This design was run with a modified .lib file in place of the original IHP SG13G2 PDK's. Gate delays, capacitances and power were changed (see the excerpt below), so these are not the results of the original IHP SG13G2. The PDK's .lef, .gds and wire RC files are unchanged.

## config.mk

```make
export PLATFORM = ihp-sg13g2
export DESIGN_NAME = sdram_arbiter_flat
export DESIGN_NICKNAME = d
export VERILOG_FILES = /design/src/rtl/acappella_pkg.sv /design/src/rtl/sdram_arbiter_if.sv /design/src/rtl/rr_picker.sv /design/src/rtl/sdram_arbiter.sv /design/src/flat_wrapper.sv
export SDC_FILE = /design/constraint.sdc
export NUM_CORES = 1
export LEC_CHECK = 0
export BUFFER_PORTS_ARGS = -buffer_cell sg13g2_buf_2
export CAP_MARGIN = 30
export CORE_MARGIN = 24
export CORE_UTILIZATION = 45
export CTS_CLUSTER_SIZE = 6
export DETAILED_ROUTE_END_ITERATION = 10
export HOLD_SLACK_MARGIN = 0.12
export LIB_FILES = /design/modified/sg13g2_stdcell_typ_1p20V_25C.lib
export PLACE_DENSITY = 0.79
export SYNTH_ARGS = -nofsm -noshare
export SYNTH_HDL_FRONTEND = slang
export SYNTH_SLANG_ARGS = --single-unit
```

## constraint.sdc

```tcl
create_clock -name i_clk -period 1.4 [get_ports i_clk]
set_input_delay 0.14 -clock i_clk [delete_from_list [all_inputs] [get_ports i_clk]]
set_output_delay 0.14 -clock i_clk [all_outputs]
set_load 0.02 [all_outputs]
```

## src/rtl/acappella_pkg.sv

```systemverilog
// Shared constants, client indices and arbiter state encoding for the SDRAM arbiter.
// Latency: n/a (declarations only).
// Backpressure: n/a.
package acappella_pkg;

   localparam int N_CLIENTS    = 5;
   localparam int SDRAM_ADDR_W = 23;
   localparam int SAMPLE_W     = 16;
   localparam int PTR_W        = $clog2(N_CLIENTS);

   localparam int CLI_LOAD   = 0;
   localparam int CLI_MIX    = 1;
   localparam int CLI_PITCH  = 2;
   localparam int CLI_RECORD = 3;
   localparam int CLI_PLAY   = 4;

   typedef enum logic [1:0] {
      ST_IDLE  = 2'd0,
      ST_ISSUE = 2'd1,
      ST_DONE  = 2'd2
   } arb_state_t;

   // One-hot to binary index; returns 0 for an all-zero vector
   function automatic logic [PTR_W-1:0] onehot_idx(input logic [N_CLIENTS-1:0] oh);
      logic [PTR_W-1:0] idx;
      idx = '0;
      for (int i = 0; i < N_CLIENTS; i++) begin
         if (oh[i]) idx = PTR_W'(i);
      end
      return idx;
   endfunction

endpackage

```

## src/rtl/sdram_arbiter_if.sv

```systemverilog
// Bundle of client request/response signals and the single SDRAMBus command port.
// Latency: n/a (wiring only).
// Backpressure: clients hold requests until their finished pulse; SDRAM paces via sdram_finished.
interface sdram_arbiter_if;
   import acappella_pkg::*;

   logic [N_CLIENTS-1:0]                   cli_read;
   logic [N_CLIENTS-1:0]                   cli_write;
   logic [N_CLIENTS-1:0][SDRAM_ADDR_W-1:0] cli_addr;
   logic [N_CLIENTS-1:0][SAMPLE_W-1:0]     cli_writedata;
   logic [SAMPLE_W-1:0]                    cli_readdata;
   logic [N_CLIENTS-1:0]                   cli_finished;
   logic [N_CLIENTS-1:0]                   grant;

   logic                                   sdram_read;
   logic                                   sdram_write;
   logic [SDRAM_ADDR_W-1:0]                sdram_addr;
   logic [SAMPLE_W-1:0]                    sdram_writedata;
   logic [SAMPLE_W-1:0]                    sdram_readdata;
   logic                                   sdram_finished;

   // Arbiter view
   modport master (
      input  cli_read, cli_write, cli_addr, cli_writedata,
      input  sdram_readdata, sdram_finished,
      output cli_readdata, cli_finished, grant,
      output sdram_read, sdram_write, sdram_addr, sdram_writedata
   );

   // Environment view: the clients plus SDRAMBus
   modport slave (
      output cli_read, cli_write, cli_addr, cli_writedata,
      output sdram_readdata, sdram_finished,
      input  cli_readdata, cli_finished, grant,
      input  sdram_read, sdram_write, sdram_addr, sdram_writedata
   );

endinterface

```

## src/rtl/rr_picker.sv

```systemverilog
// Combinational round-robin picker: first requester at or after ptr (wrapping) wins.
// Latency: 0 cycles (pure combinational).
// Backpressure: none; valid low when no request is present.
module rr_picker
   import acappella_pkg::*;
#(
   parameter int N  = N_CLIENTS,
   parameter int PW = $clog2(N)
) (
   input  logic [N-1:0]  req,
   input  logic [PW-1:0] ptr,
   output logic [N-1:0]  winner,
   output logic          valid
);

   logic [PW:0] idx;

   // Walk N slots starting at ptr; the first requesting slot is granted
   always_comb begin
      winner = '0;
      valid  = 1'b0;
      idx    = '0;
      for (int i = 0; i < N; i++) begin
         idx = {1'b0, ptr} + (PW+1)'(i);
         if (idx >= (PW+1)'(N)) idx = idx - (PW+1)'(N);
         if (!valid && req[idx[PW-1:0]]) begin
            winner[idx[PW-1:0]] = 1'b1;
            valid               = 1'b1;
         end
      end
   end

endmodule

```

## src/rtl/sdram_arbiter.sv

```systemverilog
// Grants one client at a time onto SDRAMBus; returns read data and a one-cycle finished pulse.
// Latency: command from T+1 after request; finished pulse one cycle after sdram_finished.
// Backpressure: requests held until finished; optional ARB_RT_PRIORITY_EN favours clients 3/4.
module sdram_arbiter
   import acappella_pkg::*;
(
   input  logic                i_clk,
   input  logic                i_rst,
   sdram_arbiter_if.master     bus
);

   arb_state_t                 state_q, state_d;
   logic [PTR_W-1:0]           ptr_q;
   logic [N_CLIENTS-1:0]       owner_q;
   logic                       op_wr_q;
   logic [SDRAM_ADDR_W-1:0]    addr_q;
   logic [SAMPLE_W-1:0]        wdata_q;
   logic [SAMPLE_W-1:0]        rdata_q;

   logic [N_CLIENTS-1:0]       req;
   logic [N_CLIENTS-1:0]       req_pick;
   logic [N_CLIENTS-1:0]       winner;
   logic                       win_vld;
   logic [PTR_W-1:0]           win_idx;
   logic [PTR_W-1:0]           ptr_nxt;
   logic [SDRAM_ADDR_W-1:0]    sel_addr;
   logic [SAMPLE_W-1:0]        sel_wdata;
   logic                       take;

   assign req = bus.cli_read | bus.cli_write;

`ifdef ARB_RT_PRIORITY_EN
   // Real-time clients (record/play) shut out the rest whenever either is asking
   always_comb begin
      req_pick = req;
      if (req[CLI_RECORD] || req[CLI_PLAY]) begin
         req_pick = '0;
         req_pick[CLI_RECORD] = req[CLI_RECORD];
         req_pick[CLI_PLAY]   = req[CLI_PLAY];
      end
   end
`else
   assign req_pick = req;
`endif

   rr_picker #(
      .N  (N_CLIENTS),
      .PW (PTR_W)
   ) u_picker (
      .req    (req_pick),
      .ptr    (ptr_q),
      .winner (winner),
      .valid  (win_vld)
   );

   assign win_idx = onehot_idx(winner);
   assign ptr_nxt = (win_idx == PTR_W'(N_CLIENTS - 1)) ? '0 : win_idx + 1'b1;
   assign take    = (state_q == ST_IDLE) && win_vld;

   // Select the winner's address and write data for latching
   always_comb begin
      sel_addr  = '0;
      sel_wdata = '0;
      for (int i = 0; i < N_CLIENTS; i++) begin
         if (winner[i]) begin
            sel_addr  = bus.cli_addr[i];
            sel_wdata = bus.cli_writedata[i];
         end
      end
   end

   // State register
   always_ff @(posedge i_clk or negedge i_rst) begin
      if (!i_rst) state_q <= ST_IDLE;
      else        state_q <= state_d;
   end

   // Next-state: one transaction in flight, one DONE cycle for the client to drop its request
   always_comb begin
      state_d = state_q;
      case (state_q)
         ST_IDLE:  if (win_vld) state_d = ST_ISSUE;
         ST_ISSUE: if (bus.sdram_finished) state_d = ST_DONE;
         ST_DONE:  state_d = ST_IDLE;
         default:  state_d = ST_IDLE;
      endcase
   end

   // Latch the granted transaction, advance the pointer, capture read data
   always_ff @(posedge i_clk or negedge i_rst) begin
      if (!i_rst) begin
         ptr_q   <= '0;
         owner_q <= '0;
         op_wr_q <= 1'b0;
         addr_q  <= '0;
         wdata_q <= '0;
         rdata_q <= '0;
      end else begin
         if (take) begin
            ptr_q   <= ptr_nxt;
            owner_q <= winner;
            op_wr_q <= |(bus.cli_write & winner);
            addr_q  <= sel_addr;
            wdata_q <= sel_wdata;
         end
         if (state_q == ST_ISSUE && bus.sdram_finished && !op_wr_q) begin
            rdata_q <= bus.sdram_readdata;
         end
      end
   end

   // Outputs decoded from registers only, so nothing from cli_* reaches sdram_* combinationally
   always_comb begin
      bus.grant           = (state_q == ST_ISSUE) ? owner_q : '0;
      bus.cli_finished    = (state_q == ST_DONE)  ? owner_q : '0;
      bus.sdram_read      = (state_q == ST_ISSUE) && !op_wr_q;
      bus.sdram_write     = (state_q == ST_ISSUE) &&  op_wr_q;
      bus.sdram_addr      = addr_q;
      bus.sdram_writedata = wdata_q;
      bus.cli_readdata    = rdata_q;
   end

endmodule
```

## src/flat_wrapper.sv

```systemverilog
// flat-port wrapper written by rule: the top's interface ports become plain ports
module sdram_arbiter_flat import acappella_pkg::*;
  (i_clk, i_rst, bus_cli_read, bus_cli_write, bus_cli_addr, bus_cli_writedata, bus_sdram_readdata, bus_sdram_finished, bus_cli_readdata, bus_cli_finished, bus_grant, bus_sdram_read, bus_sdram_write, bus_sdram_addr, bus_sdram_writedata);
  sdram_arbiter_if bus_i ();
  input  logic i_clk;
  input  logic i_rst;
  input wire logic [$bits(bus_i.cli_read)-1:0] bus_cli_read;
  input wire logic [$bits(bus_i.cli_write)-1:0] bus_cli_write;
  input wire logic [$bits(bus_i.cli_addr)-1:0] bus_cli_addr;
  input wire logic [$bits(bus_i.cli_writedata)-1:0] bus_cli_writedata;
  input wire logic [$bits(bus_i.sdram_readdata)-1:0] bus_sdram_readdata;
  input wire logic [$bits(bus_i.sdram_finished)-1:0] bus_sdram_finished;
  output wire logic [$bits(bus_i.cli_readdata)-1:0] bus_cli_readdata;
  output wire logic [$bits(bus_i.cli_finished)-1:0] bus_cli_finished;
  output wire logic [$bits(bus_i.grant)-1:0] bus_grant;
  output wire logic [$bits(bus_i.sdram_read)-1:0] bus_sdram_read;
  output wire logic [$bits(bus_i.sdram_write)-1:0] bus_sdram_write;
  output wire logic [$bits(bus_i.sdram_addr)-1:0] bus_sdram_addr;
  output wire logic [$bits(bus_i.sdram_writedata)-1:0] bus_sdram_writedata;
  assign bus_i.cli_read = bus_cli_read;
  assign bus_i.cli_write = bus_cli_write;
  assign bus_i.cli_addr = bus_cli_addr;
  assign bus_i.cli_writedata = bus_cli_writedata;
  assign bus_i.sdram_readdata = bus_sdram_readdata;
  assign bus_i.sdram_finished = bus_sdram_finished;
  assign bus_cli_readdata = bus_i.cli_readdata;
  assign bus_cli_finished = bus_i.cli_finished;
  assign bus_grant = bus_i.grant;
  assign bus_sdram_read = bus_i.sdram_read;
  assign bus_sdram_write = bus_i.sdram_write;
  assign bus_sdram_addr = bus_i.sdram_addr;
  assign bus_sdram_writedata = bus_i.sdram_writedata;
  sdram_arbiter u_core (.i_clk(i_clk), .i_rst(i_rst), .bus(bus_i));
endmodule
```

## ihp-sg13g2_excerpts/config.mk

```make
# From ihp-sg13g2/config.mk (excerpt)
# A value set with ?= is a default, which the design's own settings replace.
export DONT_USE_CELLS += \
sg13g2_lgcp_1 \
sg13g2_sighold \
sg13g2_slgcp_1 \
sg13g2_dfrbp_2
export MIN_ROUTING_LAYER    ?= Metal2
export MAX_ROUTING_LAYER    ?= Metal5
```

## ihp-sg13g2_excerpts/tech.lef

```lef
# From ihp-sg13g2/lef/sg13g2_tech.lef (excerpt)
LAYER Metal1
  TYPE ROUTING ;
  DIRECTION HORIZONTAL ;
  PITCH 0.42 ;
  WIDTH 0.16 ;
END Metal1
LAYER Metal2
  TYPE ROUTING ;
  DIRECTION VERTICAL ;
  PITCH 0.48 ;
  WIDTH 0.20 ;
END Metal2
LAYER Metal3
  TYPE ROUTING ;
  DIRECTION HORIZONTAL ;
  PITCH 0.42 ;
  WIDTH 0.20 ;
END Metal3
LAYER Metal4
  TYPE ROUTING ;
  DIRECTION VERTICAL ;
  PITCH 0.48 ;
  WIDTH 0.20 ;
END Metal4
LAYER Metal5
  TYPE ROUTING ;
  DIRECTION HORIZONTAL ;
  PITCH 0.42 ;
  WIDTH 0.20 ;
END Metal5
# From ihp-sg13g2/lef/sg13g2_stdcell.lef (excerpt)
SITE CoreSite
  CLASS CORE ;
  SIZE 0.48 BY 3.78 ;
END CoreSite
```

## ihp-sg13g2_excerpts/setRC.tcl

```tcl
# From ihp-sg13g2/setRC.tcl (excerpt)
# kohm/um and pF/um, for estimates until the routed wires are extracted.
set_layer_rc -layer Metal2 -resistance 2.53519E-03 -capacitance 1.69121E-04
set_layer_rc -layer Metal3 -resistance 1.54329E-03 -capacitance 1.82832E-04
set_layer_rc -layer Metal4 -resistance 6.31424E-04 -capacitance 1.66454E-04
set_layer_rc -layer Metal5 -resistance 6.84051E-04 -capacitance 8.57431E-05
set_wire_rc -signal -resistance 2.07259E-03 -capacitance 1.73072E-04
set_wire_rc -clock -resistance 2.48603E-03 -capacitance 1.44812E-04
```

## ihp-sg13g2_excerpts/modified/cells.lib

```liberty
/* modified .lib: these are not the original PDK's values */
/* An excerpt, not the whole library; the values are the modified ones that the flow read. It holds,
   for a selection of cell families, the type with the most instances after synthesis of run 1. Some
   cells of the worst setup path after layout of run 1 are included. Some of that path's arcs have
   their delay table, with only the index points near the path's slews and loads. Where several
   tables fit an arc's edges, the slowest sets its delay; tables that set no delay on this path are
   left out. The other tables are samples, cut to their first index points. Everything else is left
   out. */
/* /design/modified/sg13g2_stdcell_typ_1p20V_25C.lib (modified) */
library (sg13g2_stdcell_typ_1p20V_25C) {
  delay_model : table_lookup;
  capacitive_load_unit (1,pf);
  leakage_power_unit : "1pW";
  time_unit : "1ns";
  voltage_unit : "1V";
  nom_voltage : 1.2;
  power_lut_template (POWER_7x7ds1) {
    variable_1 : input_transition_time;
    variable_2 : total_output_net_capacitance;
  }
  lu_table_template (TIMING_DELAY_7x7ds1) {
    variable_1 : input_net_transition;
    variable_2 : total_output_net_capacitance;
  }
  power_lut_template (passive_POWER_7x1ds1) {
    variable_1 : input_transition_time;
  }
  cell (sg13g2_a21oi_1) {
    area : 9.072;
    pin (Y) {
      direction : "output";
      function : "!((A1*A2)+B1)";
      timing () {
        related_pin : "A1";
        timing_sense : negative_unate;
        timing_type : combinational;
        cell_fall (TIMING_DELAY_7x7ds1) {
          index_1 ("0.0186, 0.0966, 0.174");
          index_2 ("0.001, 0.0234");
          values ( \
            "0.0311949, 0.106079", \
            "0.0542198, 0.139267", \
            "0.0686244, 0.168456" \
          );
        }
      }
    }
    pin (A1) {
      direction : "input";
      capacitance : 0.00210974;
    }
    pin (A2) {
      direction : "input";
      capacitance : 0.00213464;
    }
    pin (B1) {
      direction : "input";
      capacitance : 0.0020148;
    }
  }
  cell (sg13g2_a221oi_1) {
    area : 14.5152;
    cell_leakage_power : 220.998;
    pin (Y) {
      direction : "output";
      function : "!((A1*A2)+(B1*B2)+C1)";
      timing () {
        related_pin : "C1";
        timing_sense : negative_unate;
        timing_type : combinational;
        when : "(!A1 * !A2 * B1 * !B2)";
        cell_rise (TIMING_DELAY_7x7ds1) {
          index_1 ("0.0186, 0.0966, 0.174");
          index_2 ("0.001, 0.0234");
          values ( \
            "0.04806, 0.180029", \
            "0.0704944, 0.205542", \
            "0.0863407, 0.230875" \
          );
        }
      }
      internal_power () {
        related_pin : "C1";
        rise_power (POWER_7x7ds1) {
          index_1 ("0.0186, 0.0966, 0.174");
          index_2 ("0.001, 0.0234, 0.039");
          values ( \
            "0.00371819, 0.00402994, 0.00403098", \
            "0.00357524, 0.0037915, 0.00382601", \
            "0.00370953, 0.00379644, 0.00376664" \
          );
        }
      }
    }
    pin (A1) {
      direction : "input";
      capacitance : 0.00207658;
    }
    pin (A2) {
      direction : "input";
      capacitance : 0.00210173;
    }
    pin (B1) {
      direction : "input";
      capacitance : 0.00204717;
    }
    pin (B2) {
      direction : "input";
      capacitance : 0.00211441;
    }
    pin (C1) {
      direction : "input";
      capacitance : 0.00199913;
    }
  }
  cell (sg13g2_and2_1) {
    area : 9.072;
    cell_leakage_power : 143.114;
    pin (X) {
      direction : "output";
      function : "(A*B)";
      timing () {
        related_pin : "A";
        timing_sense : positive_unate;
        timing_type : combinational;
        cell_rise (TIMING_DELAY_7x7ds1) {
          index_1 ("0.0186, 0.0966, 0.174");
          index_2 ("0.001, 0.0234");
          values ( \
            "0.0503861, 0.102662", \
            "0.0748503, 0.127866", \
            "0.0909044, 0.144548" \
          );
        }
      }
    }
    pin (A) {
      direction : "input";
      capacitance : 0.00233916;
    }
    pin (B) {
      direction : "input";
      capacitance : 0.00233323;
    }
  }
  cell (sg13g2_buf_1) {
    area : 7.2576;
    cell_leakage_power : 131.277;
    pin (X) {
      direction : "output";
      function : "A";
    }
    pin (A) {
      direction : "input";
      capacitance : 0.00221812;
    }
  }
  cell (sg13g2_buf_2) {
    area : 9.072;
    pin (X) {
      direction : "output";
      function : "A";
      timing () {
        related_pin : "A";
        timing_sense : positive_unate;
        timing_type : combinational;
        cell_rise (TIMING_DELAY_7x7ds1) {
          index_1 ("0.0186, 0.0966");
          index_2 ("0.001, 0.0468");
          values ( \
            "0.0297162, 0.0668871", \
            "0.0495595, 0.0873032" \
          );
        }
      }
    }
    pin (A) {
      direction : "input";
      capacitance : 0.00256687;
    }
  }
  cell (sg13g2_dfrbpq_1) {
    area : 48.9888;
    cell_leakage_power : 566.673;
    pin (Q) {
      direction : "output";
      function : "IQ";
    }
    pin (CLK) {
      direction : "input";
      capacitance : 0.00240962;
      internal_power () {
        rise_power (passive_POWER_7x1ds1) {
          index_1 ("0.0186, 0.0966, 0.174");
          values ( \
            "0.00706995, 0.00682272, 0.00683962" \
          );
        }
      }
    }
    pin (D) {
      direction : "input";
      capacitance : 0.00123507;
    }
    pin (RESET_B) {
      direction : "input";
      capacitance : 0.00442539;
    }
    ff (IQ,IQN) {
      clear : "RESET_B'";
      clocked_on : "CLK";
      next_state : "D";
    }
  }
  cell (sg13g2_dfrbpq_2) {
    area : 50.8032;
    pin (Q) {
      direction : "output";
      function : "IQ";
      timing () {
        related_pin : "CLK";
        timing_sense : non_unate;
        timing_type : rising_edge;
        cell_rise (TIMING_DELAY_7x7ds1) {
          index_1 ("0.0186, 0.0966, 0.174");
          index_2 ("0.001, 0.0468");
          values ( \
            "0.0870891, 0.124407", \
            "0.106615, 0.143928", \
            "0.119972, 0.157277" \
          );
        }
      }
    }
    pin (CLK) {
      direction : "input";
      capacitance : 0.00241778;
    }
    pin (D) {
      direction : "input";
      capacitance : 0.00123825;
    }
    pin (RESET_B) {
      direction : "input";
      capacitance : 0.00446373;
    }
    ff (IQ,IQN) {
      clear : "RESET_B'";
      clocked_on : "CLK";
      next_state : "D";
    }
  }
  cell (sg13g2_inv_1) {
    area : 5.4432;
    cell_leakage_power : 82.5342;
    pin (Y) {
      direction : "output";
      function : "!(A)";
      timing () {
        related_pin : "A";
        timing_sense : negative_unate;
        timing_type : combinational;
        cell_rise (TIMING_DELAY_7x7ds1) {
          index_1 ("0.0186, 0.0966, 0.174");
          index_2 ("0.001, 0.0234, 0.039");
          values ( \
            "0.0108993, 0.0449954, 0.0679126", \
            "0.0211117, 0.0675109, 0.0913413", \
            "0.0262134, 0.0853459, 0.111956" \
          );
        }
      }
      internal_power () {
        related_pin : "A";
        rise_power (POWER_7x7ds1) {
          index_1 ("0.0186, 0.0966");
          index_2 ("0.001, 0.0234");
          values ( \
            "0.00126025, 0.0016206", \
            "0.00125987, 0.00142001" \
          );
        }
      }
    }
    pin (A) {
      direction : "input";
      capacitance : 0.00186384;
    }
  }
  cell (sg13g2_mux2_1) {
    area : 18.144;
    cell_leakage_power : 374.435;
    pin (X) {
      direction : "output";
      function : "(!S*A0)+(S*A1)";
      timing () {
        related_pin : "A0";
        timing_sense : positive_unate;
        timing_type : combinational;
        cell_rise (TIMING_DELAY_7x7ds1) {
          index_1 ("0.0186, 0.0966");
          index_2 ("0.001, 0.0234");
          values ( \
            "0.0451022, 0.0854183", \
            "0.0653764, 0.105882" \
          );
        }
      }
    }
    pin (A0) {
      direction : "input";
      capacitance : 0.00205761;
    }
    pin (A1) {
      direction : "input";
      capacitance : 0.00213461;
    }
    pin (S) {
      direction : "input";
      capacitance : 0.00373723;
    }
  }
  cell (sg13g2_nand2_1) {
    area : 7.2576;
    cell_leakage_power : 103.994;
    pin (Y) {
      direction : "output";
      function : "!(A*B)";
    }
    pin (A) {
      direction : "input";
      capacitance : 0.00199129;
    }
    pin (B) {
      direction : "input";
      capacitance : 0.0020549;
    }
  }
  cell (sg13g2_nand4_1) {
    area : 10.8864;
    pin (Y) {
      direction : "output";
      function : "!(A*B*C*D)";
      timing () {
        related_pin : "B";
        timing_sense : negative_unate;
        timing_type : combinational;
        cell_fall (TIMING_DELAY_7x7ds1) {
          index_1 ("0.0186, 0.0966");
          index_2 ("0.001, 0.0234");
          values ( \
            "0.0633886, 0.221786", \
            "0.086423, 0.25029" \
          );
        }
      }
    }
    pin (A) {
      direction : "input";
      capacitance : 0.00198101;
    }
    pin (B) {
      direction : "input";
      capacitance : 0.00207713;
    }
    pin (C) {
      direction : "input";
      capacitance : 0.00209006;
    }
    pin (D) {
      direction : "input";
      capacitance : 0.00206954;
    }
  }
  cell (sg13g2_nor2_1) {
    area : 7.2576;
    cell_leakage_power : 128.531;
    pin (Y) {
      direction : "output";
      function : "!(A+B)";
      timing () {
        related_pin : "A";
        timing_sense : negative_unate;
        timing_type : combinational;
        cell_rise (TIMING_DELAY_7x7ds1) {
          index_1 ("0.0186, 0.0966");
          index_2 ("0.001, 0.0234");
          values ( \
            "0.0243298, 0.100292", \
            "0.0380541, 0.118343" \
          );
        }
      }
    }
    pin (A) {
      direction : "input";
      capacitance : 0.00258458;
    }
    pin (B) {
      direction : "input";
      capacitance : 0.0024812;
    }
  }
  cell (sg13g2_o21ai_1) {
    area : 9.072;
    cell_leakage_power : 129.173;
    pin (Y) {
      direction : "output";
      function : "!((A1+A2)*B1)";
      timing () {
        related_pin : "B1";
        timing_sense : negative_unate;
        timing_type : combinational;
        when : "(!A1 * A2)";
        cell_fall (TIMING_DELAY_7x7ds1) {
          index_1 ("0.0186, 0.0966");
          index_2 ("0.001, 0.0234");
          values ( \
            "0.0225941, 0.0928115", \
            "0.0379758, 0.12203" \
          );
        }
      }
    }
    pin (A1) {
      direction : "input";
      capacitance : 0.00259609;
    }
    pin (A2) {
      direction : "input";
      capacitance : 0.00257226;
    }
    pin (B1) {
      direction : "input";
      capacitance : 0.00247142;
    }
  }
  cell (sg13g2_or2_1) {
    area : 9.072;
    cell_leakage_power : 127.533;
    pin (X) {
      direction : "output";
      function : "(A+B)";
      timing () {
        related_pin : "A";
        timing_sense : positive_unate;
        timing_type : combinational;
        cell_rise (TIMING_DELAY_7x7ds1) {
          index_1 ("0.0186, 0.0966, 0.174");
          index_2 ("0.001, 0.0234");
          values ( \
            "0.047348, 0.102766", \
            "0.0785655, 0.134424", \
            "0.0986975, 0.155286" \
          );
        }
      }
    }
    pin (A) {
      direction : "input";
      capacitance : 0.00227125;
    }
    pin (B) {
      direction : "input";
      capacitance : 0.00211335;
    }
  }
}
```

Results with the modified .lib:
# Use of the excerpt's cells after synthesis of run 1
[synth_cell_usage] cell="a221oi_1" count=90 area_um2=1306.4
[synth_cell_usage] cell="inv_1" count=87 area_um2=473.6
[synth_cell_usage] cell="dfrbpq_1" count=65 area_um2=3184.3
[synth_cell_usage] cell="a21oi_1" count=48 area_um2=435.5
[synth_cell_usage] cell="buf_1" count=25 area_um2=181.4
[synth_cell_usage] cell="mux2_1" count=23 area_um2=417.3
[synth_cell_usage] cell="buf_2" count=22 area_um2=199.6
[synth_cell_usage] cell="o21ai_1" count=21 area_um2=190.5
[synth_cell_usage] cell="nor2_1" count=19 area_um2=137.9
[synth_cell_usage] cell="and2_1" count=15 area_um2=136.1
[synth_cell_usage] cell="nand2_1" count=14 area_um2=101.6
[synth_cell_usage] cell="or2_1" count=6 area_um2=54.4
[synth_cell_usage] cell="nand4_1" count=4 area_um2=43.5
[synth_cell_usage] cell="other types (22)" count=123 area_um2=1531.4
[synth_cell_usage] cell="total" count=562 area_um2=8393.5

# Slew, load and delay along the final worst setup path of run 1
# With extracted wires. A load is pins plus wire; the timer also models wire resistance, so a delay can differ from the table's value at that load.
[layout_launch] path_kind="register to register" launch_clock_arrival_ns=0.1557
[layout_arcs] cell="dfrbpq_2" arc="CLK -> Q" edge_in_out="rise -> rise" input_wire_delay_ns=0.0000 in_slew_ns=0.0139 fanout=8 load_cap_pF=0.0396 arc_delay_ns=0.1168 t_out_ns=0.2726
[layout_arcs] cell="buf_2" arc="A -> X" edge_in_out="rise -> rise" input_wire_delay_ns=0.0008 in_slew_ns=0.0472 fanout=7 load_cap_pF=0.0338 arc_delay_ns=0.0634 t_out_ns=0.3368
[layout_arcs] cell="o21ai_1" arc="B1 -> Y" edge_in_out="rise -> fall" input_wire_delay_ns=0.0007 in_slew_ns=0.0416 fanout=4 load_cap_pF=0.0185 arc_delay_ns=0.0851 t_out_ns=0.4226
[layout_arcs] cell="nand2_2" arc="B -> Y" edge_in_out="fall -> rise" input_wire_delay_ns=0.0002 in_slew_ns=0.0904 fanout=3 load_cap_pF=0.0097 arc_delay_ns=0.0557 t_out_ns=0.4786
[layout_arcs] cell="nand4_1" arc="B -> Y" edge_in_out="rise -> fall" input_wire_delay_ns=0.0001 in_slew_ns=0.0402 fanout=3 load_cap_pF=0.0155 arc_delay_ns=0.1729 t_out_ns=0.6515
[layout_arcs] cell="buf_1" arc="A -> X" edge_in_out="fall -> fall" input_wire_delay_ns=0.0003 in_slew_ns=0.1756 fanout=2 load_cap_pF=0.0072 arc_delay_ns=0.0645 t_out_ns=0.7164
[layout_arcs] cell="nand3_1" arc="B -> Y" edge_in_out="fall -> rise" input_wire_delay_ns=0.0000 in_slew_ns=0.0192 fanout=4 load_cap_pF=0.0195 arc_delay_ns=0.0732 t_out_ns=0.7897
[layout_arcs] cell="buf_1" arc="A -> X" edge_in_out="rise -> rise" input_wire_delay_ns=0.0003 in_slew_ns=0.0916 fanout=2 load_cap_pF=0.0106 arc_delay_ns=0.0577 t_out_ns=0.8477
[layout_arcs] cell="buf_1" arc="A -> X" edge_in_out="rise -> rise" input_wire_delay_ns=0.0002 in_slew_ns=0.0281 fanout=2 load_cap_pF=0.0069 arc_delay_ns=0.0377 t_out_ns=0.8856
[layout_arcs] cell="o21ai_1" arc="A2 -> Y" edge_in_out="rise -> fall" input_wire_delay_ns=0.0000 in_slew_ns=0.0198 fanout=1 load_cap_pF=0.0026 arc_delay_ns=0.0343 t_out_ns=0.9199
[layout_arcs] cell="a221oi_1" arc="A2 -> Y" edge_in_out="fall -> rise" input_wire_delay_ns=0.0000 in_slew_ns=0.0309 fanout=1 load_cap_pF=0.0040 arc_delay_ns=0.1188 t_out_ns=1.0387
[layout_arcs] cell="buf_2" arc="A -> X" edge_in_out="rise -> rise" input_wire_delay_ns=0.0000 in_slew_ns=0.0935 fanout=5 load_cap_pF=0.0237 arc_delay_ns=0.0673 t_out_ns=1.1060
[layout_arcs] cell="buf_1" arc="A -> X" edge_in_out="rise -> rise" input_wire_delay_ns=0.0005 in_slew_ns=0.0317 fanout=8 load_cap_pF=0.0410 arc_delay_ns=0.0898 t_out_ns=1.1963
[layout_arcs] cell="a21oi_1" arc="A1 -> Y" edge_in_out="rise -> fall" input_wire_delay_ns=0.0009 in_slew_ns=0.0914 fanout=1 load_cap_pF=0.0058 arc_delay_ns=0.0708 t_out_ns=1.2680
[layout_arcs] cell="a221oi_1" arc="C1 -> Y" edge_in_out="fall -> rise" input_wire_delay_ns=0.0001 in_slew_ns=0.0501 fanout=1 load_cap_pF=0.0097 arc_delay_ns=0.1088 t_out_ns=1.3769
[layout_arcs] cell="a22oi_1" arc="B2 -> Y" edge_in_out="rise -> fall" input_wire_delay_ns=0.0002 in_slew_ns=0.1447 fanout=1 load_cap_pF=0.0052 arc_delay_ns=0.0725 t_out_ns=1.4496
[layout_path_end] arrival_time_ns=1.4496 t_required_ns=1.4903 setup_slack_ns=0.0407

Results with the modified .lib:
==> impl_metrics.prom, run 1 <==
# TYPE chip_impl_metric gauge
chip_impl_metric{name="cp_data_required_time",unit="ps"} 1490
chip_impl_info{name="run_status",value="finished with violations"} 1
chip_impl_metric{name="reg2regPathDepth",unit=""} 15
chip_impl_metric{name="grt_use_total",unit="%"} 13.1
chip_impl_metric{name="hold_slack",unit="ps"} 125
chip_impl_metric{name="synthesis.area_per_instance",unit="um^2"} 14.9
chip_impl_metric{name="use_metal4",unit="%"} 1.47
chip_impl_metric{name="core_area",unit="mm^2"} 0.0180
chip_impl_metric{name="rows",unit=""} 35
chip_impl_metric{name="achievable-frequency",unit="GHz"} 0.736
chip_impl_metric{name="setup_viol",unit=""} 0
chip_impl_metric{name="p_int",unit="uW"} 6710
chip_impl_metric{name="power_per_cell_area",unit="mW/mm^2"} 889
chip_impl_metric{name="use_metal2",unit="%"} 31.9
chip_impl_metric{name="yosysWarnings",unit=""} 1
chip_impl_metric{name="wl_per_cell",unit="um"} 35.0
chip_impl_info{name="failed_checks",value="fanout limit"} 1
chip_impl_metric{name="min_period",unit="ps"} 1360
chip_impl_metric{name="worst_skew_pair.late_latency",unit="ps"} 160
chip_impl_metric{name="num_io_pins",unit=""} 291
chip_impl_info{name="critical_path.slowest_cell",value="nand4_1"} 1
chip_impl_info{name="r2r_start",value="u_core.ptr_q[1]"} 1
chip_impl_metric{name="p_leak",unit="uW"} 0.512
chip_impl_metric{name="clock-sinks",unit=""} 65
chip_impl_metric{name="synth.ff_latch_count",unit=""} 65
chip_impl_metric{name="vias_per_cell",unit=""} 6.61
chip_impl_metric{name="sw_frac_of_total",unit="%"} 40.7
chip_impl_metric{name="first_iter_violations",unit=""} 738
chip_impl_info{name="startpoint_type",value="flip-flop"} 1
chip_impl_info{name="critPathCaptureType",value="flip-flop"} 1
chip_impl_metric{name="syn_to_final_growth",unit="%"} 51.5
chip_impl_info{name="most_frequently_used_cell_type_in_the_post_synthesis_netlist",value="a221oi_1"} 1
chip_impl_metric{name="die_width",unit="um"} 185
chip_impl_metric{name="fin_skew",unit="ps"} 4.24
chip_impl_info{name="clk_root_buffer_cell",value="buf_4"} 1
chip_impl_metric{name="netlist_instances",unit=""} 562
chip_impl_metric{name="clkTransAtPathRegs",unit="ps"} 10
chip_impl_metric{name="worst_pin_slew",unit="ps"} 176
chip_impl_metric{name="die_footprint",unit="mm^2"} 0.0341
chip_impl_info{name="critical-path-top-cell-by-count",value="buf_1"} 1
chip_impl_info{name="leading_post_synthesis_cells_by_cell_area",value="dfrbpq_1 (38%), a221oi_1 (16%), a22oi_1 (5.9%), inv_1 (5.6%), a21oi_1 (5.2%)"} 1
chip_impl_metric{name="cts_made_buffers",unit=""} 17
chip_impl_metric{name="fanout_violations",unit=""} 1
chip_impl_metric{name="seq_power_share",unit="%"} 24.7
chip_impl_metric{name="syn-num-nets",unit=""} 786
chip_impl_metric{name="route.detailed.drc",unit=""} 0
chip_impl_metric{name="antenna_cells",unit=""} 0
chip_impl_metric{name="detail_route.first_pass.iterations",unit=""} 5
chip_impl_metric{name="final_period_utilization",unit="%"} 97.1
chip_impl_metric{name="die_height",unit="um"} 185
chip_impl_metric{name="grt_antenna_before_repair",unit=""} 0
chip_impl_metric{name="power.switching",unit="uW"} 4600
chip_impl_metric{name="synth.cell_area",unit="mm^2"} 0.00840
chip_impl_metric{name="yosysTopAreaCellShare",unit="%"} 37.9
chip_impl_info{name="timing.hold.worst.class",value="input port to flip-flop"} 1
chip_impl_metric{name="worst_slew_margin_rel",unit="%"} 93.0
chip_impl_metric{name="remaining_global_route_overflow",unit=""} 0
chip_impl_info{name="synthFlopType",value="dfrbpq_1"} 1
chip_impl_info{name="timing.hold.worst.start",value="bus_cli_addr[6]"} 1
chip_impl_info{name="worstReg2RegEnd",value="u_core.bus.sdram_writedata[0]"} 1
chip_impl_metric{name="dp_cells",unit=""} 878
chip_impl_metric{name="comb_power_share",unit="%"} 59.2
chip_impl_metric{name="post_route_cells_drive_above_1_share",unit="%"} 37.1
chip_impl_info{name="critical_path_start_end_classification",value="flip-flop to flip-flop"} 1
chip_impl_metric{name="regToRegSetupSlack",unit="ps"} 40
chip_impl_metric{name="wirelength",unit="mm"} 34.7
chip_impl_metric{name="timing.final.hold_violations",unit=""} 0
chip_impl_metric{name="floorplan.initialDensity",unit="%"} 46.5
chip_impl_metric{name="grt_pass1_wl",unit="mm"} 48.8
chip_impl_metric{name="buffer_ports.inserted",unit=""} 290
chip_impl_metric{name="p_clk_share",unit="%"} 16.1
chip_impl_metric{name="grt_max_degree",unit=""} 17
chip_impl_metric{name="worst_ir_drop_vdd",unit="mV"} 20.8
chip_impl_metric{name="worst-path-max-fanout",unit=""} 8
chip_impl_info{name="global_route.peak_usage_layer",value="Metal2"} 1
chip_impl_metric{name="synth.distinct_cells",unit=""} 35
chip_impl_metric{name="finalNetCount",unit=""} 1203
chip_impl_metric{name="place_hpwl",unit="mm"} 26.5
chip_impl_info{name="synth_top_cell_by_area",value="dfrbpq_1"} 1
chip_impl_metric{name="clk_path_buf_depth",unit=""} 2
chip_impl_info{name="crit_chain",value="buf_2, o21ai_1, nand2_2, nand4_1, buf_1, nand3_1, buf_1, buf_1, o21ai_1, a221oi_1, buf_2, buf_1, a21oi_1, a221oi_1, a22oi_1"} 1
chip_impl_metric{name="whs_path_depth",unit=""} 3
chip_impl_info{name="synth.top_cells.by_count",value="a221oi_1 (90), inv_1 (87), dfrbpq_1 (65)"} 1
chip_impl_metric{name="final-instance-count-excl-fill",unit=""} 992
chip_impl_metric{name="number_of_pins_exceeding_their_max_slew_limit_in_the_final_report",unit=""} 0
chip_impl_metric{name="worst-endpoint-arrival",unit="ps"} 1450
chip_impl_metric{name="globalplace.congestion",unit=""} 0.654
chip_impl_metric{name="dr_total_vias",unit=""} 6560
chip_impl_metric{name="seq_area_frac_synth",unit="%"} 37.9
chip_impl_metric{name="num_tap_cells",unit=""} 0
chip_impl_metric{name="timing.max_cap.violations",unit=""} 0
chip_impl_metric{name="cpPeakStageDelay",unit="ps"} 170
chip_impl_metric{name="final_antenna_net_count",unit=""} 0
chip_impl_metric{name="gr-usage-metal3",unit="%"} 20.5
chip_impl_info{name="whs_endpoint",value="u_core.bus.sdram_addr[6]"} 1
chip_impl_info{name="tritoncts",value="built"} 1
chip_impl_metric{name="first_global_vias",unit=""} 6253
chip_impl_metric{name="cts-htree-levels",unit=""} 4
-- power by group through the flow --
stage | Combinational [uW] | Sequential, uW | Clock, uW
final | 6690 | 2790 | 1820
after global routing | 7220 | 2850 | 1910
after CTS | 6140 | 2770 | 1810
after detailed placement | 6000 | 2750 | 0
after global placement | 5820 | 2720 | 0
after floorplan | 3670 | 3100 | 0
-- flip-flops by register name (all words and copies together), names as in the netlist --
register and count:
u_core.bus.sdram_writedata 16, u_core.bus.cli_readdata 16, u_core.bus.sdram_addr 23, u_core.owner_q 5
u_core.state_q 2, u_core.op_wr_q 1, u_core.ptr_q 2
-- stage by stage --
stage	setup slack, ps	utilization (%)	power [uW]	setup TNS [ps]	instance area, um^2
6_report	40.7	70.5	11300	0	12700
5_1_grt	-47.8	70.5	12000	-476	12700
4_1_cts	4.96	69.0	10700	0	12400
3_5_place_dp	-65.6	61.2	8750	-459	11000
3_3_place_gp	-18.4	61.2	8540	-74.6	11000
2_1_floorplan	346	-	6770	0	8400
-- cell type report --
| type | instances | area, um^2 |
|---|---|---|
| clock buffers | 32 | 528 |
| inverters | 88 | 481 |
| flip-flops and latches | 65 | 3190 |
| fillers | 811 | 5310 |
| multi-input cells | 349 | 4070 |
| repair buffers | 458 | 4460 |
-- worst max-delay path, delay by kind of cell (launching register included) --
family          cells  cell delay [ps]
compound gates      6              490
buf+inv             6              380
simple gates        3              300
flops               1              120
-- routing by layer --
layer | wire length (um) | vias up
Metal1 | - | 2987
Metal2 | 15700 | 3011
Metal3 | 15400 | 546
Metal4 | 3550 | 16
Metal5 | 97 | -
-- timing repair --
| item | 4_1_cts | 5_1_grt |
|---|---|---|
| hold buffers | 53 | 3 |
| setup buffers | 2 | 24 |
| pin swaps | 1 | 22 |
| setup endpoints to repair | 21 | 42 |
| gates resized for setup | 0 | 21 |
| endpoints found under the hold margin | 36 | 3 |
| gates cloned | 0 | 0 |
-- cell usage in the layout (no fill, tap or decap), types with 7 or more instances in the layout --
cell type	count
buf_8	18
nor3_1	12
nor2_1	19
nand3_1	7
a21oi_1	48
buf_1	82
buf_2	330
and2_1	14
mux2_1	23
dfrbpq_1	63
inv_1	87
a221oi_1	90
dlygate4sd3_1	56
a22oi_1	46
o21ai_1	21
nand2_1	13
-- logic make-up after synthesis --
| group | synth area share (%) |
|---|---|
| mux | 5.43 |
| simple gates | 12.8 |
| flops | 37.9 |
| compound gates | 30.1 |
| buf+inv | 13.7 |
-- worst max-delay path by stage --
stage / slack, ps / end / depth (start not counted) / start
after floorplan: 350 / u_core.bus.sdram_addr[19] / 13 / bus_cli_write[3]
final: 40 / u_core.bus.sdram_writedata[0] / 15 / u_core.ptr_q[1]
after detailed placement: -70 / u_core.bus.sdram_addr[10] / 13 / u_core.ptr_q[1]
after global routing: -50 / u_core.bus.sdram_writedata[0] / 15 / u_core.ptr_q[1]
after CTS: 5 / u_core.bus.sdram_addr[10] / 14 / u_core.owner_q[3]
after global placement: -20 / u_core.bus.sdram_addr[1] / 14 / u_core.ptr_q[1]
Note: power is estimated with default switching activity, not from simulation.
==> run 2: changes to the inputs <==
--- a/config.mk
+++ b/config.mk
@@ -7,7 +7,7 @@
 export LEC_CHECK = 0
 export BUFFER_PORTS_ARGS = -buffer_cell sg13g2_buf_2
 export CAP_MARGIN = 30
-export CORE_MARGIN = 24
+export CORE_MARGIN = 25
 export CORE_UTILIZATION = 45
 export CTS_CLUSTER_SIZE = 6
 export DETAILED_ROUTE_END_ITERATION = 10
Results with the modified .lib:
==> run 2 against run 1 <==
Critical path type unchanged; non-clock buffer count fell by 23; worst setup slack improved by 2.2 ps; register-to-register slack barely moved; clock-buffer cell count did not move; the flow still finishes with violations (fanout limit); sequential share of layout area rose by 0.74 points; routed wire length rose by 1.3%; utilization fell by 1.8 points; flip-flop and latch count did not move; largest cell class unchanged.
==> impl_metrics.prom, run 2 (synthesis gave the netlist of run 1 again) <==
# TYPE chip_impl_metric gauge
chip_impl_metric{name="cts-htree-levels",unit=""} 4
chip_impl_metric{name="worst_ir_drop_vdd",unit="mV"} 18.2
chip_impl_info{name="critical_path.slowest_cell",value="nand3_1"} 1
chip_impl_metric{name="buffer_ports.inserted",unit=""} 290
chip_impl_metric{name="grt_antenna_before_repair",unit=""} 0
chip_impl_metric{name="whs_path_depth",unit=""} 3
chip_impl_metric{name="placed_cell_area",unit="mm^2"} 0.0110
chip_impl_info{name="most-common-layout-cells",value="buf_2 (316), buf_1 (91), a221oi_1 (90)"} 1
chip_impl_metric{name="worst_slack",unit="ps"} 42.9
chip_impl_info{name="timing.hold.worst.start",value="bus_cli_addr[102]"} 1
chip_impl_metric{name="route.detailed.drc",unit=""} 0
chip_impl_info{name="run_status",value="finished with violations"} 1
chip_impl_info{name="r2r_start",value="u_core.owner_q[3]"} 1
chip_impl_info{name="startpoint_type",value="flip-flop"} 1
chip_impl_metric{name="detail_route.first_pass.iterations",unit=""} 5
chip_impl_metric{name="number_of_pins_exceeding_their_max_slew_limit_in_the_final_report",unit=""} 0
chip_impl_info{name="timing.hold.worst.class",value="input port to flip-flop"} 1
chip_impl_metric{name="core_area",unit="mm^2"} 0.0180
chip_impl_metric{name="rows",unit=""} 35
chip_impl_metric{name="floorplan.initialDensity",unit="%"} 46.7
chip_impl_metric{name="worst_skew_pair.late_latency",unit="ps"} 160
chip_impl_metric{name="timing.max_cap.violations",unit=""} 0
chip_impl_metric{name="finalNetCount",unit=""} 1180
chip_impl_metric{name="grt_pass1_wl",unit="mm"} 48.8
chip_impl_metric{name="dr_total_vias",unit=""} 6565
chip_impl_metric{name="grt_use_total",unit="%"} 13.0
chip_impl_metric{name="first_iter_violations",unit=""} 776
chip_impl_metric{name="wirelength",unit="mm"} 35.2
chip_impl_info{name="final_common_cell",value="buf_2"} 1
chip_impl_metric{name="syn_to_final_growth",unit="%"} 47.2
chip_impl_metric{name="globalplace.congestion",unit=""} 0.630
chip_impl_metric{name="die_height",unit="um"} 187
chip_impl_metric{name="clkTransAtPathRegs",unit="ps"} 20
chip_impl_metric{name="vias_per_cell",unit=""} 6.78
chip_impl_metric{name="final_core_utilization",unit="%"} 68.8
chip_impl_metric{name="worst_slack_placed",unit="ps"} 15.9
chip_impl_metric{name="power_per_cell_area",unit="mW/mm^2"} 916
chip_impl_metric{name="die_footprint",unit="mm^2"} 0.0348
chip_impl_metric{name="setup_viol",unit=""} 0
chip_impl_metric{name="die_width",unit="um"} 187
chip_impl_metric{name="fanout_violations",unit=""} 1
chip_impl_metric{name="grt_max_degree",unit=""} 17
chip_impl_metric{name="worst-endpoint-arrival",unit="ps"} 1450
chip_impl_info{name="crit_chain",value="buf_2, nor2b_1, a221oi_1, a22oi_1, nand3_1, buf_1, nor4_2, nand2_1, a22oi_1, buf_8, buf_1, buf_2, a221oi_1, a22oi_1"} 1
chip_impl_info{name="critical-path-top-cell-by-count",value="a22oi_1"} 1
chip_impl_metric{name="final_antenna_net_count",unit=""} 0
chip_impl_metric{name="num_tap_cells",unit=""} 0
chip_impl_metric{name="final_period_utilization",unit="%"} 96.9
chip_impl_metric{name="num_io_pins",unit=""} 291
chip_impl_metric{name="worst_slew_margin_rel",unit="%"} 93.1
chip_impl_metric{name="post_route_cells_drive_above_1_share",unit="%"} 36.6
chip_impl_metric{name="timing.final.hold_violations",unit=""} 0
chip_impl_metric{name="p_leak",unit="uW"} 0.516
chip_impl_metric{name="fin_skew",unit="ps"} 5.31
chip_impl_metric{name="clk_path_buf_depth",unit=""} 2
chip_impl_metric{name="worst-path-max-fanout",unit=""} 8
chip_impl_metric{name="remaining_global_route_overflow",unit=""} 0
chip_impl_metric{name="antenna_cells",unit=""} 0
chip_impl_info{name="critical_path_start_end_classification",value="flip-flop to flip-flop"} 1
chip_impl_metric{name="worst_pin_slew",unit="ps"} 174
chip_impl_metric{name="final_area",unit="mm^2"} 0.0124
chip_impl_info{name="critPathCaptureType",value="flip-flop"} 1
chip_impl_metric{name="cts_made_buffers",unit=""} 17
chip_impl_metric{name="cpPeakStageDelay",unit="ps"} 180
chip_impl_metric{name="power",unit="uW"} 11300
chip_impl_metric{name="place_hpwl",unit="mm"} 27.3
chip_impl_metric{name="clock-sinks",unit=""} 65
chip_impl_metric{name="min_period",unit="ps"} 1360
chip_impl_info{name="failed_checks",value="fanout limit"} 1
chip_impl_info{name="clk_root_buffer_cell",value="buf_4"} 1
chip_impl_metric{name="largest_reg_flops",unit=""} 23
chip_impl_metric{name="reg2regPathDepth",unit=""} 14
chip_impl_metric{name="achievable-frequency",unit="GHz"} 0.737
chip_impl_metric{name="first_global_vias",unit=""} 6097
chip_impl_metric{name="wl_per_cell",unit="um"} 36.3
chip_impl_info{name="timing.critical_path.from",value="u_core.owner_q[3]"} 1
chip_impl_info{name="tritoncts",value="built"} 1
chip_impl_metric{name="cp_data_required_time",unit="ps"} 1490
-- run 2: where the power goes --
group	switching [uW]	total [uW]	internal, uW
registers	359	2820	2460
clock network	575	1860	1280
logic	3750	6650	2900
total	4680	11300	6640
-- run 2: layout make-up --
| cell class | instances | area [um^2] |
|---|---|---|
| Fill cell | 856 | 5610 |
| Sequential cell | 65 | 3190 |
| Clock buffer | 32 | 528 |
| Multi-Input combinational cell | 349 | 4060 |
| Inverter | 88 | 481 |
| Timing Repair Buffer | 435 | 4100 |
-- run 2: path summary, 6_finish.rpt --
check,slack [ps],end
setup / recovery,40,u_core.bus.sdram_addr[5]
hold / removal,130,u_core.bus.sdram_addr[10]
setup reg to reg,40,u_core.bus.sdram_addr[5]
hold reg to reg,150,u_core.bus.sdram_writedata[11]
max in group asynchronous,790,u_core.bus.sdram_writedata[8]
min in group asynchronous,250,u_core.bus.cli_readdata[6]
-- run 2: stage by stage --
step	std cells	setup TNS (ps)	hold WS [ps]
4_1_cts	943	0	121
5_1_grt	969	-1170	122
6_report	969	0	125
2_1_floorplan	562	0	155
3_5_place_dp	878	0	153
3_3_place_gp	878	0	151
-- run 2: worst max-delay path, delay by kind of cell (launching register included) --
kind | cells | cell delay [ps]
AOI/OAI and AO/OA | 5 | 430
buffers and inverters | 5 | 320
DFF | 1 | 110
and+or+nand+nor | 4 | 430
-- run 2: timing repair --
item                                    CTS  global route
endpoints found under the hold margin    28             2
setup buffers                             0            23
hold buffers                             33             3
endpoints found under the setup margin    0            42
resized for setup                         0            12
-- run 2: metal layers --
metal | global-route usage, % | share of wire (%) | vias up | wire (um)
Metal5 | 0 | 0.17 | - | 60
Metal1 | - | - | 2957 | -
Metal3 | 19.1 | 43 | 549 | 15000
Metal2 | 33.2 | 46 | 3043 | 16300
Metal4 | 1.47 | 11 | 16 | 3770
